<file path="src/rtl/log_approx.sv">
// Three-stage pipelined natural-log approximation (Mitchell log2 scaled by ln2), valid/ready on both ports.
// Optional mantissa correction in S2 is enabled by defining LOG_MITCHELL_CORR_EN.
module log_approx #(
   parameter int TOTAL_WIDTH = 8,
   parameter int FRAC_WIDTH  = 4
) (
   input  logic                   clk,
   input  logic                   rst,
   input  logic                   in_valid,
   output logic                   in_ready,
   input  logic [TOTAL_WIDTH-1:0] x,
   output logic                   out_valid,
   input  logic                   out_ready,
   output logic [TOTAL_WIDTH-1:0] y,
   output logic                   domain_err
);

   localparam int W   = TOTAL_WIDTH;
   localparam int F   = FRAC_WIDTH;
   localparam int MW  = W - 2;
   localparam int PW  = $clog2(W);
   localparam int LW  = W + 4;
   localparam int PRW = LW + 9;
   localparam logic [7:0] LN2 = 8'd177;
   localparam logic signed [PRW-1:0] YMAX = PRW'(2 ** (W - 1) - 1);
   localparam logic signed [PRW-1:0] YMIN = -YMAX - 1;

   // Handshake: a transfer happens on a rising edge where valid and ready are both high.
   // Every stage shifts together whenever the output register is empty or being drained.
   logic adv;

   logic                  v1_q, e1_q;
   logic [PW-1:0]         p1_q;
   logic [MW-1:0]         f1_q;
   logic                  v2_q, e2_q;
   logic signed [LW-1:0]  l2_q;
   logic                  ov_q, err_q;
   logic [W-1:0]          y_q;

   logic [PW-1:0]         p_d;
   logic [MW-1:0]         f_d;
   logic                  e_d;
   logic signed [LW-1:0]  l_d;
   logic signed [PRW-1:0] prod;
   logic signed [PRW-1:0] sh;
   logic [W-1:0]          y_d;

   assign adv        = !ov_q || out_ready;
   assign in_ready   = adv;
   assign out_valid  = ov_q;
   assign y          = y_q;
   assign domain_err = err_q;

   // S1: leading-one position and the mantissa bits below it, left-aligned.
   always_comb begin
      p_d = '0;
      for (int i = 0; i < W - 1; i++) begin
         if (x[i]) p_d = PW'(i);
      end
      e_d = x[W-1] || (x == '0);
      f_d = MW'(x << (MW - int'(p_d)));
   end

`ifdef LOG_MITCHELL_CORR_EN
   localparam int CW = 2 * MW + 2;
   logic [CW-1:0] corr_prod;
   always_comb begin
      corr_prod = CW'(f1_q) * (CW'(2 ** MW) - CW'(f1_q)) * CW'(3);
   end
`endif

   // S2: log2 code with F fractional bits; exponent part may be negative.
   always_comb begin
      l_d = ((LW'(p1_q) - LW'(F)) << F) + LW'(f1_q >> (MW - F));
`ifdef LOG_MITCHELL_CORR_EN
      l_d = l_d + LW'(corr_prod >> (2 * MW + 3 - F));
`endif
   end

   // S3: scale by ln2 (Q0.8), floor via arithmetic shift, then saturate.
   always_comb begin
      prod = l2_q * $signed({1'b0, LN2});
      sh   = prod >>> 8;
      if (e2_q)           y_d = {1'b1, {(W - 1){1'b0}}};
      else if (sh > YMAX) y_d = YMAX[W-1:0];
      else if (sh < YMIN) y_d = YMIN[W-1:0];
      else                y_d = sh[W-1:0];
   end

   always_ff @(posedge clk) begin
      if (rst) begin
         v1_q  <= 1'b0;
         v2_q  <= 1'b0;
         ov_q  <= 1'b0;
         y_q   <= '0;
         err_q <= 1'b0;
      end else if (adv) begin
         v1_q  <= in_valid;
         e1_q  <= e_d;
         p1_q  <= p_d;
         f1_q  <= f_d;
         v2_q  <= v1_q;
         e2_q  <= e1_q;
         l2_q  <= l_d;
         ov_q  <= v2_q;
         err_q <= v2_q && e2_q;
         y_q   <= v2_q ? y_d : '0;
      end
   end

endmodule
</file>
<file path="config.mk">
export PLATFORM = ihp-sg13g2
export DESIGN_NAME = log_approx
export DESIGN_NICKNAME = d
export VERILOG_FILES = /design/src/rtl/log_approx.sv
export SDC_FILE = /design/constraint.sdc
export NUM_CORES = 1
export LEC_CHECK = 0
export BUFFER_PORTS_ARGS = -buffer_cell sg13g2_buf_2
export CORE_MARGIN = 20
export CORE_UTILIZATION = 65
export CTS_CLUSTER_DIAMETER = 40
export DETAILED_ROUTE_END_ITERATION = 16
export GPL_ROUTABILITY_DRIVEN = 0
export PLACE_DENSITY = 0.93
export SETUP_SLACK_MARGIN = 0.2
export SYNTH_ARGS = -nofsm -noshare
export SYNTH_HDL_FRONTEND = slang
export SYNTH_SLANG_ARGS = --single-unit
</file>
<file path="constraint.sdc">
create_clock -name clk -period 4.6 [get_ports clk]
set_input_delay 0.46 -clock clk [delete_from_list [all_inputs] [get_ports clk]]
set_output_delay 0.46 -clock clk [all_outputs]
set_load 0.02 [all_outputs]
</file>
### Yosys cells after proc, flatten, opt, wreduce, memory -nomap -nowiden

Index checks and enable logic that the tools add are counted.

| word-level totals | value |
|---|---|
| flip-flop bits (word level) | 32 |
| input bits | 12 |
| output and inout bits | 11 |
| word-level logic and storage cells | 34 |

| cells by class | value |
|---|---|
| $add $sub $neg | 3 |
| multiply operators | 1 |
| order comparisons | 2 |
| shift operators | 1 |
| muxes and demuxes | 10 |
| bitwise gates (word level) | 1 |
| reduce and logical (&&, ||, !) cells | 6 |

Operator list:

| cell | number |
|---|---|
| $mux W8 | 4 |
| $shl A8 B32 Y6 | 1 |
| $mul A9 B9 Y18 const B | 1 |
| $gt A10 B8 Y1 const B | 1 |
| $lt A10 B8 Y1 const B | 1 |
| $add A8 B5 Y9 | 1 |
| $mux W3 | 3 |
| $logic_not A8 Y1 | 1 |
| $mux W2 | 2 |
| $sub A3 B3 Y4 const A | 1 |
| $sub A3 B3 Y4 const B | 1 |
| $logic_or A1 B1 Y1 | 2 |
| $reduce_and A2 Y1 | 1 |
| $logic_and A1 B1 Y1 | 1 |
| $logic_not A1 Y1 | 1 |
| $mux W1 | 1 |
| $not A1 Y1 | 1 |

### Longest topological paths before layout

Gate-level depths: netlist (run 1).

| logic depth | value |
|---|---|
| word-level depth | 8 |
| depth in mapped cells | 10 |

### Least setup slack after synthesis (run 1)

OpenSTA, ideal clock, no wires.

| path | value |
|---|---|
| path kind | input-to-reg |
| start | input out_ready |
| end | register y_q[3] (netlist: y[3]) |
| library setup time | 139 ps |
| arrival | 1350 ps |
| data required time | 4461 ps |
| path slack | 3111 ps |
| stages on the path | 8 |
| cell sequence | nor2b_1 > buf_1 > inv_1 > nor2_1 > nand2_1 > nand2b_1 > nor3_1 > nor4_1 |

| on the way | value |
|---|---|
| cells in the longest elaborated chain, start to end | 1 |

Ends and longest elaborated chain:

| what | RTL line | RTL |
|---|---|---|
| from (decl) | 13 | `input logic out_ready,` |
| $logic_or A1 B1 Y1 | 48 | `assign adv = !ov_q \|\| out_ready;` |
| via in_ready | 10 | `output logic in_ready,` |
| to (signal assigned) | 107 | `y_q <= v2_q ? y_d : '0;` |
| to (decl) | 38 | `logic [W-1:0] y_q;` |

The timed path passes the listed nets, and every way through them passes these cells.
A chain may end at the register's enable or synchronous reset.

### Final worst setup path (run 1)

| path | value |
|---|---|
| start | register l2_q[1] |
| end | register y_q[5] (netlist: y[5]) |

| on the way | value |
|---|---|
| cells in the longest elaborated chain, start to end | 6 |

Ends and longest elaborated chain:

| what | RTL line | RTL |
|---|---|---|
| from (decl) | 36 | `logic signed [LW-1:0] l2_q;` |
| from (signal assigned) | 104 | `l2_q <= l_d;` |
| $mul A9 B9 Y18 (*) | 82 | `prod = l2_q * $signed({1'b0, LN2});` |
| $lt A10 B8 Y1 | 86 | `else if (sh < YMIN) y_d = YMIN[W-1:0];` |
| $mux W8 | 86 |  |
| $mux W8 (*) | 85 | `else if (sh > YMAX) y_d = YMAX[W-1:0];` |
| $mux W8 (*) | 84 | `if (e2_q) y_d = {1'b1, {(W - 1){1'b0}}};` |
| $mux W8 (*) | 107 |  |

Every way passes the cells marked *; elsewhere a longest branch is shown, timed or not.

==> reports/qor.yml, run 1 <==
crit_start: "l2_q[1]"
start_util: 0.703
critPathArrivalTime_ps: 2080
ios: 23
p_total_w: 0.000702
finalCritPeriodShare: 0.439
p_sw_frac: 0.287
combPwrFrac: 0.352
dp_cells: 334
rsz0062_at_grt: "no"
die_x_um: 117
cts_tree: "done"
ys.flop_type: "dfrbpq_1"
synth_cells: 279
pwr_density_cell_mw_per_mm2: 161
fin_setup_tns_ps: 0
well_tap_count: 0
drt_iter0_drc: 259
finalNetCount: 353
stdcell_area_mm2: 0.00436
synthDominantCellAreaShare: 0.352
yosysWarnings: 1
reg2reg_from: "l2_q[1]"
cts_resized: 0
skew_ps: 5.41
start_kind: "flop"
final_core_util: 0.786
dr.pass1.iters: 4
end_kind: "flop"
clock-sinks: 28
die-area_mm2: 0.0138
cp.required_ps: 4660
critical_path.cell_chain: "buf_1, buf_1, xor2_1, a21oi_1, o21ai_1, nand3_1, nand2b_1, a221oi_1, o21ai_1, a221oi_1"
cts.htree.levels: 2
cap_violations: 0
p_seq_frac: 0.523
setup.worst_path.class: "flop to flop"
antenna_left: 0
cts-root-buf: "buf_4"
place_hpwl_um: 5460
wl_per_cell_um: 21.0
max_stage_delay_ps: 260
clock_latency_ps: 190
ctsHoldBuffers: 0
fmax_mhz: 496
status: "finished, final reports clean"
grt_overflow: 0
ctsLongestPathBuffers: 2
crit_family: "compound AO/OA/AOI/OAI gates"
io_buffers: 22
metal4_length_um: 567
min_period_ps: 2020
drv_fanout: 0
vdd.ir_drop.worst_v: 0.00229
power.leakage_nw: 99.0
grt_max_degree: 9
antenna_found_initial: 0
synth_top_cell_by_area: "dfrbpq_1"
switchingPower_w: 0.000202
metal2_length_um: 3690
ys_ff_latch: 28
drive_above_1_share: 0.0796
post-route-drc-count: 0
relSlewSlack: 0.870
ys_types: 29
hold_violations: 0
fp-row-count: 19
min_from: "p1_q[2]"
postCtsSetupRepairBufs: 0
finalMaxSlewViolations: 0
worst-path-buf-inv: 2
clk_pin_slew_ps: 50
die_h_um: 117
clkPwrFrac: 0.125
metal3_length_um: 2860
seq_area_frac_synth: 0.352
grt_pass1_vias: 1975
syn-cell-area_mm2: 0.00390
synth_area_leaders: "dfrbpq_1 35%, a21oi_1 6.5%, o21ai_1 6.5%, mux2_1 5.6%, nand2_1 4.8%"
areaGrowthSynthToFinish_pct: 11.9
dpl_cell_area_mm2: 0.00429
antenna_cells: 0
finalNonFillerCells: 339
fp.coreArea_mm2: 0.00555
setup_violations: 0
synthTopCellsByCount: "28 x a21oi_1, 28 x dfrbpq_1, 28 x o21ai_1, 26 x nand2_1, 21 x nor2_1"
cp_max_fo: 8
via_per_inst: 6.47
p_int_w: 0.000500
slowest_stage: "a221oi_1"
grt_pass1_wl_um: 11500
worst_slew_pin_slew_ps: 326
via_count: 2192
hold_path_class: "flop to flop"
routed_wl_um: 7120
cts_made_buffers: 5
grt_usage: 0.0708
avgSynthCellArea_um2: 14.0
## final cells by class
cell class	instances	area (µm²)
clock buffer	5	72.6
fill	233	1190
timing repair buffer	46	374
tie	28	203
sequential	28	1370
inverter	12	65.3
multi-input combinational	220	2280
## placed cells by master, fill, tap and decap left out
cell type	netlist	final
o21ai_1	28	28
a21oi_1	28	28
dfrbpq_1	28	28
tiehi	1	28
nand2_1	26	26
buf_1	8	24
buf_2	6	22
nor2_1	21	21
inv_1	12	12
mux2_1	12	12
nand2b_1	11	11
nor2b_1	10	10
and2_1	10	10
a221oi_1	10	10
nor3_1	9	9
nand3_1	9	9
a22oi_1	8	8
a21o_1	7	7
xnor2_1	7	7
nor4_1	5	5
buf_4	3	5
or3_1	4	4
xor2_1	4	4
or2_1	3	3
nand3b_1	2	2
mux4_1	2	2
nand4_1	2	2
and4_1	2	2
## per-stage QoR
step	hold slack [ps]	setup WS, ps
floorplan	248	3110
global placement	255	2780
detailed placement	258	2670
CTS	271	2630
global route	290	2420
finish	274	2580
## logic make-up after synthesis
group                     count (synthesis)  synth area share
xor gates and xnor gates                 11            0.0409
AOI/OAI and AO/OA                        81             0.212
and+or+nand+nor                         114             0.255
DFF                                      28             0.352
buffers and inverters                    30            0.0628
other                                     1           0.00186
muxes                                    14            0.0754
## power groups by stage
stage,Combinational [W],Clock (W),Sequential [W]
6_report,0.000247,0.0000875,0.000367
4_1_cts,0.000241,0.0000900,0.000367
3_3_place_gp,0.000231,0,0.000370
3_5_place_dp,0.000239,0,0.000371
2_1_floorplan,0.000199,0,0.000368
5_1_grt,0.000267,0.0000984,0.000369
## registers in the layout (all words and copies together), names as in the netlist, 3 cells and up
name,flops
y,8
l2_q,7
f1_q,4
p1_q,3
## per-layer routing
| metal | GRT usage | part of all wire | vias to the layer above |
|---|---|---|---|
| Metal1 | - | - | 1102 |
| Metal2 | 0.190 | 0.52 | 970 |
| Metal3 | 0.100 | 0.40 | 120 |
| Metal4 | 0.00514 | 0.080 | 0 |
| Metal5 | 0 | 0 | - |
## worst paths after layout
check / endpoint / slack (ps) / cells past startpoint
worst min-delay path: l2_q[7] / 270 / 1
worst max-delay path: y[5] / 2580 / 10
worst min register to register: l2_q[7] / 270 / 1
worst max register to register: y[5] / 2580 / 10
(Power assumes the default switching activity.)
==> run 2, diff against run 1 <==
--- a/config.mk
+++ b/config.mk
@@ -7,11 +7,11 @@
 export LEC_CHECK = 0
 export BUFFER_PORTS_ARGS = -buffer_cell sg13g2_buf_2
 export CORE_MARGIN = 20
-export CORE_UTILIZATION = 65
+export CORE_UTILIZATION = 60
 export CTS_CLUSTER_DIAMETER = 40
 export DETAILED_ROUTE_END_ITERATION = 16
 export GPL_ROUTABILITY_DRIVEN = 0
-export PLACE_DENSITY = 0.93
+export PLACE_DENSITY = 0.87
 export SETUP_SLACK_MARGIN = 0.2
 export SYNTH_ARGS = -nofsm -noshare
 export SYNTH_HDL_FRONTEND = slang
==> constraint.sdc (replaced) <==
create_clock -name clk -period 2 [get_ports clk]
set_input_delay 0.2 -clock clk [delete_from_list [all_inputs] [get_ports clk]]
set_output_delay 0.2 -clock clk [all_outputs]
set_load 0.02 [all_outputs]
==> run 2 against run 1 <==
Net effect:
- sequential power increased by 130%
- sequential cell count stayed put
- wire length grew 1.4%
- count of clock-buffer cells in the layout did not move
- fmax up 21%
- sequential share of layout area down 0.73 points
- first-iteration DRC count down 43%
- critical path type unchanged
==> reports/qor.yml, run 2 (same netlist as run 1, synthesis figures left out) <==
fin_setup_tns_ps: 0  # unchanged
dp_cells: 334  # unchanged
well_tap_count: 0  # unchanged
ctsLongestPathBuffers: 2  # unchanged
setup.worst_path.class: "flop to flop"
drt_iter0_drc: 147  # -43%
relSlewSlack: 0.893  # +0.0232
cap_violations: 0  # unchanged
finalCritPeriodShare: 0.832  # +0.394
antenna_found_initial: 0  # unchanged
critPathArrivalTime_ps: 1720  # -360 ps
fp-row-count: 20  # +1
hold_path_class: "input pin to flop"
cts.htree.levels: 2  # unchanged
clk_pin_slew_ps: 50  # about the same
die_x_um: 121  # +2.7%
min_period_ps: 1660  # -353 ps
post-route-drc-count: 0  # unchanged
status: "finished, final reports clean"
power.leakage_nw: 120  # +21%
final_cell_mix: "30 x buf_2, 28 x o21ai_1, 28 x a21oi_1, 28 x tiehi, 26 x nand2_1"
crit_family: "compound AO/OA/AOI/OAI gates"
r2r-end: "y[5]"
finalNetCount: 362  # +2.5%
grt_max_degree: 9  # unchanged
antenna_cells: 0  # unchanged
worst_slew_pin_slew_ps: 267  # -58.2 ps
io_buffers: 22  # unchanged
drive_above_1_share: 0.132  # +0.0525
antenna_left: 0  # unchanged
finalMaxSlewViolations: 0  # unchanged
worst-path-buf-inv: 1  # -1
die_h_um: 121  # +2.7%
setup_violations: 0  # unchanged
cts-root-buf: "buf_4"
start_kind: "flop"
areaGrowthSynthToFinish_pct: 15.1
ff2ff_setup_slack_ps: 340  # -2250 ps
vdd.ir_drop.worst_v: 0.00285  # +25%
finalNonFillerCells: 348  # +2.7%
slowest_stage: "dfrbpq_1"
min_to: "v1_q"
via_per_inst: 6.22  # -3.8%
largest_reg_flops: 8  # unchanged
place_hpwl_um: 5550  # +1.6%
die-area_mm2: 0.0146  # +5.5%
rsz0062_at_grt: "yes"
cp.required_ps: 2060  # -2600 ps
layout_commonest_cell: "buf_2"
grt_pass1_wl_um: 11700  # +1.9%
skew_ps: 2.96  # -2.45 ps
min_from: "in_valid"
wl_per_cell_um: 20.8  # -1.2%
grt_usage: 0.0697  # -0.00104
clock_latency_ps: 190  # about the same
hold_violations: 0  # unchanged
reg2reg_from: "l2_q[7]"
ios: 23  # unchanged
pwr_density_cell_mw_per_mm2: 372  # +130%
cp_max_fo: 7  # -1
max_stage_delay_ps: 260  # about the same
cts_made_buffers: 5  # unchanged
via_count: 2164  # -1.3%
holdPathStages: 3  # +2
grt_overflow: 0  # unchanged
end_kind: "flop"
critical_path.cell_chain: "buf_1, and2_1, a22oi_1, a21oi_1, o21ai_1, a21o_1, a221oi_1, o21ai_1, a221oi_1"
fmax_mhz: 601  # +21%
start_util: 0.644  # -0.0591
routed_wl_um: 7220  # +1.4%
grt_pass1_vias: 2052  # +3.9%
drv_fanout: 0  # unchanged
clock-sinks: 28  # unchanged
dr.pass1.iters: 4  # unchanged
fp.coreArea_mm2: 0.00606  # +9.2%
rr_worst_depth: 9  # -1
cts_tree: "done"
[run 2: cell types whose count changed in the layout (fill, tap and decap cells not counted), sizes merged]
cell,delta
buf,+9
[run 2: how the worst max path moves through the flow]
stage,end,cells past startpoint,slack [ps],start
3_5_place_dp,y[5],8,250,l2_q[4]
5_1_grt,y[5],8,170,l2_q[7]
2_1_floorplan,y[5],9,520,l2_q[0]
4_1_cts,y[5],8,230,l2_q[4]
6_report,y[5],9,340,l2_q[7]
3_3_place_gp,y[5],9,310,l2_q[2]
[run 2: routing by layer]
metal	track usage	vias up	wire [µm]	part of all wire
Metal1	-	1122	-	-
Metal2	0.185	980	3940	0.55
Metal3	0.100	62	2980	0.41
Metal4	0.00498	0	310	0.043
Metal5	0	-	0	0
[run 2: where the power goes]
group	internal (W)	switching (W)
Sequential	0.000818	0.0000363
Combinational	0.000279	0.000332
Clock	0.0000925	0.000111
[run 2: area by class of cell]
cell class              instances  area [µm²]
fillers                       299        1570
inverters                      12        67.1
flip-flops and latches         28        1380
repair buffers                 55         468
multi-input cells             220        2300
clock buffers                   5        72.6
tie cells                      28         203
[run 2: worst reg2reg max path: stages (launching register included)]
cell,delay [ps]
dfrbpq_1,260
buf_1,170
and2_1,110
a22oi_1,60
a21oi_1,140
o21ai_1,160
a21o_1,160
a221oi_1,200
o21ai_1,120
a221oi_1,140
[run 2: metrics by stage]
stage	utilization	instance area [µm²]	total power, W	worst slack [ps]	hold slack (ps)
2_1_floorplan	-	4100	0.00130	521	248
3_3_place_gp	0.708	4290	0.00139	311	253
3_5_place_dp	0.708	4290	0.00141	245	271
4_1_cts	0.720	4370	0.00161	228	180
5_1_grt	0.741	4490	0.00176	171	189
6_report	0.741	4490	0.00167	335	182
[run 2: what timing repair did]
action / in CTS / in global routing
setup endpoints to repair: 0 / 4
resized for setup: 0 / 18
setup buffers: 0 / 9
hold buffers: 0 / 0
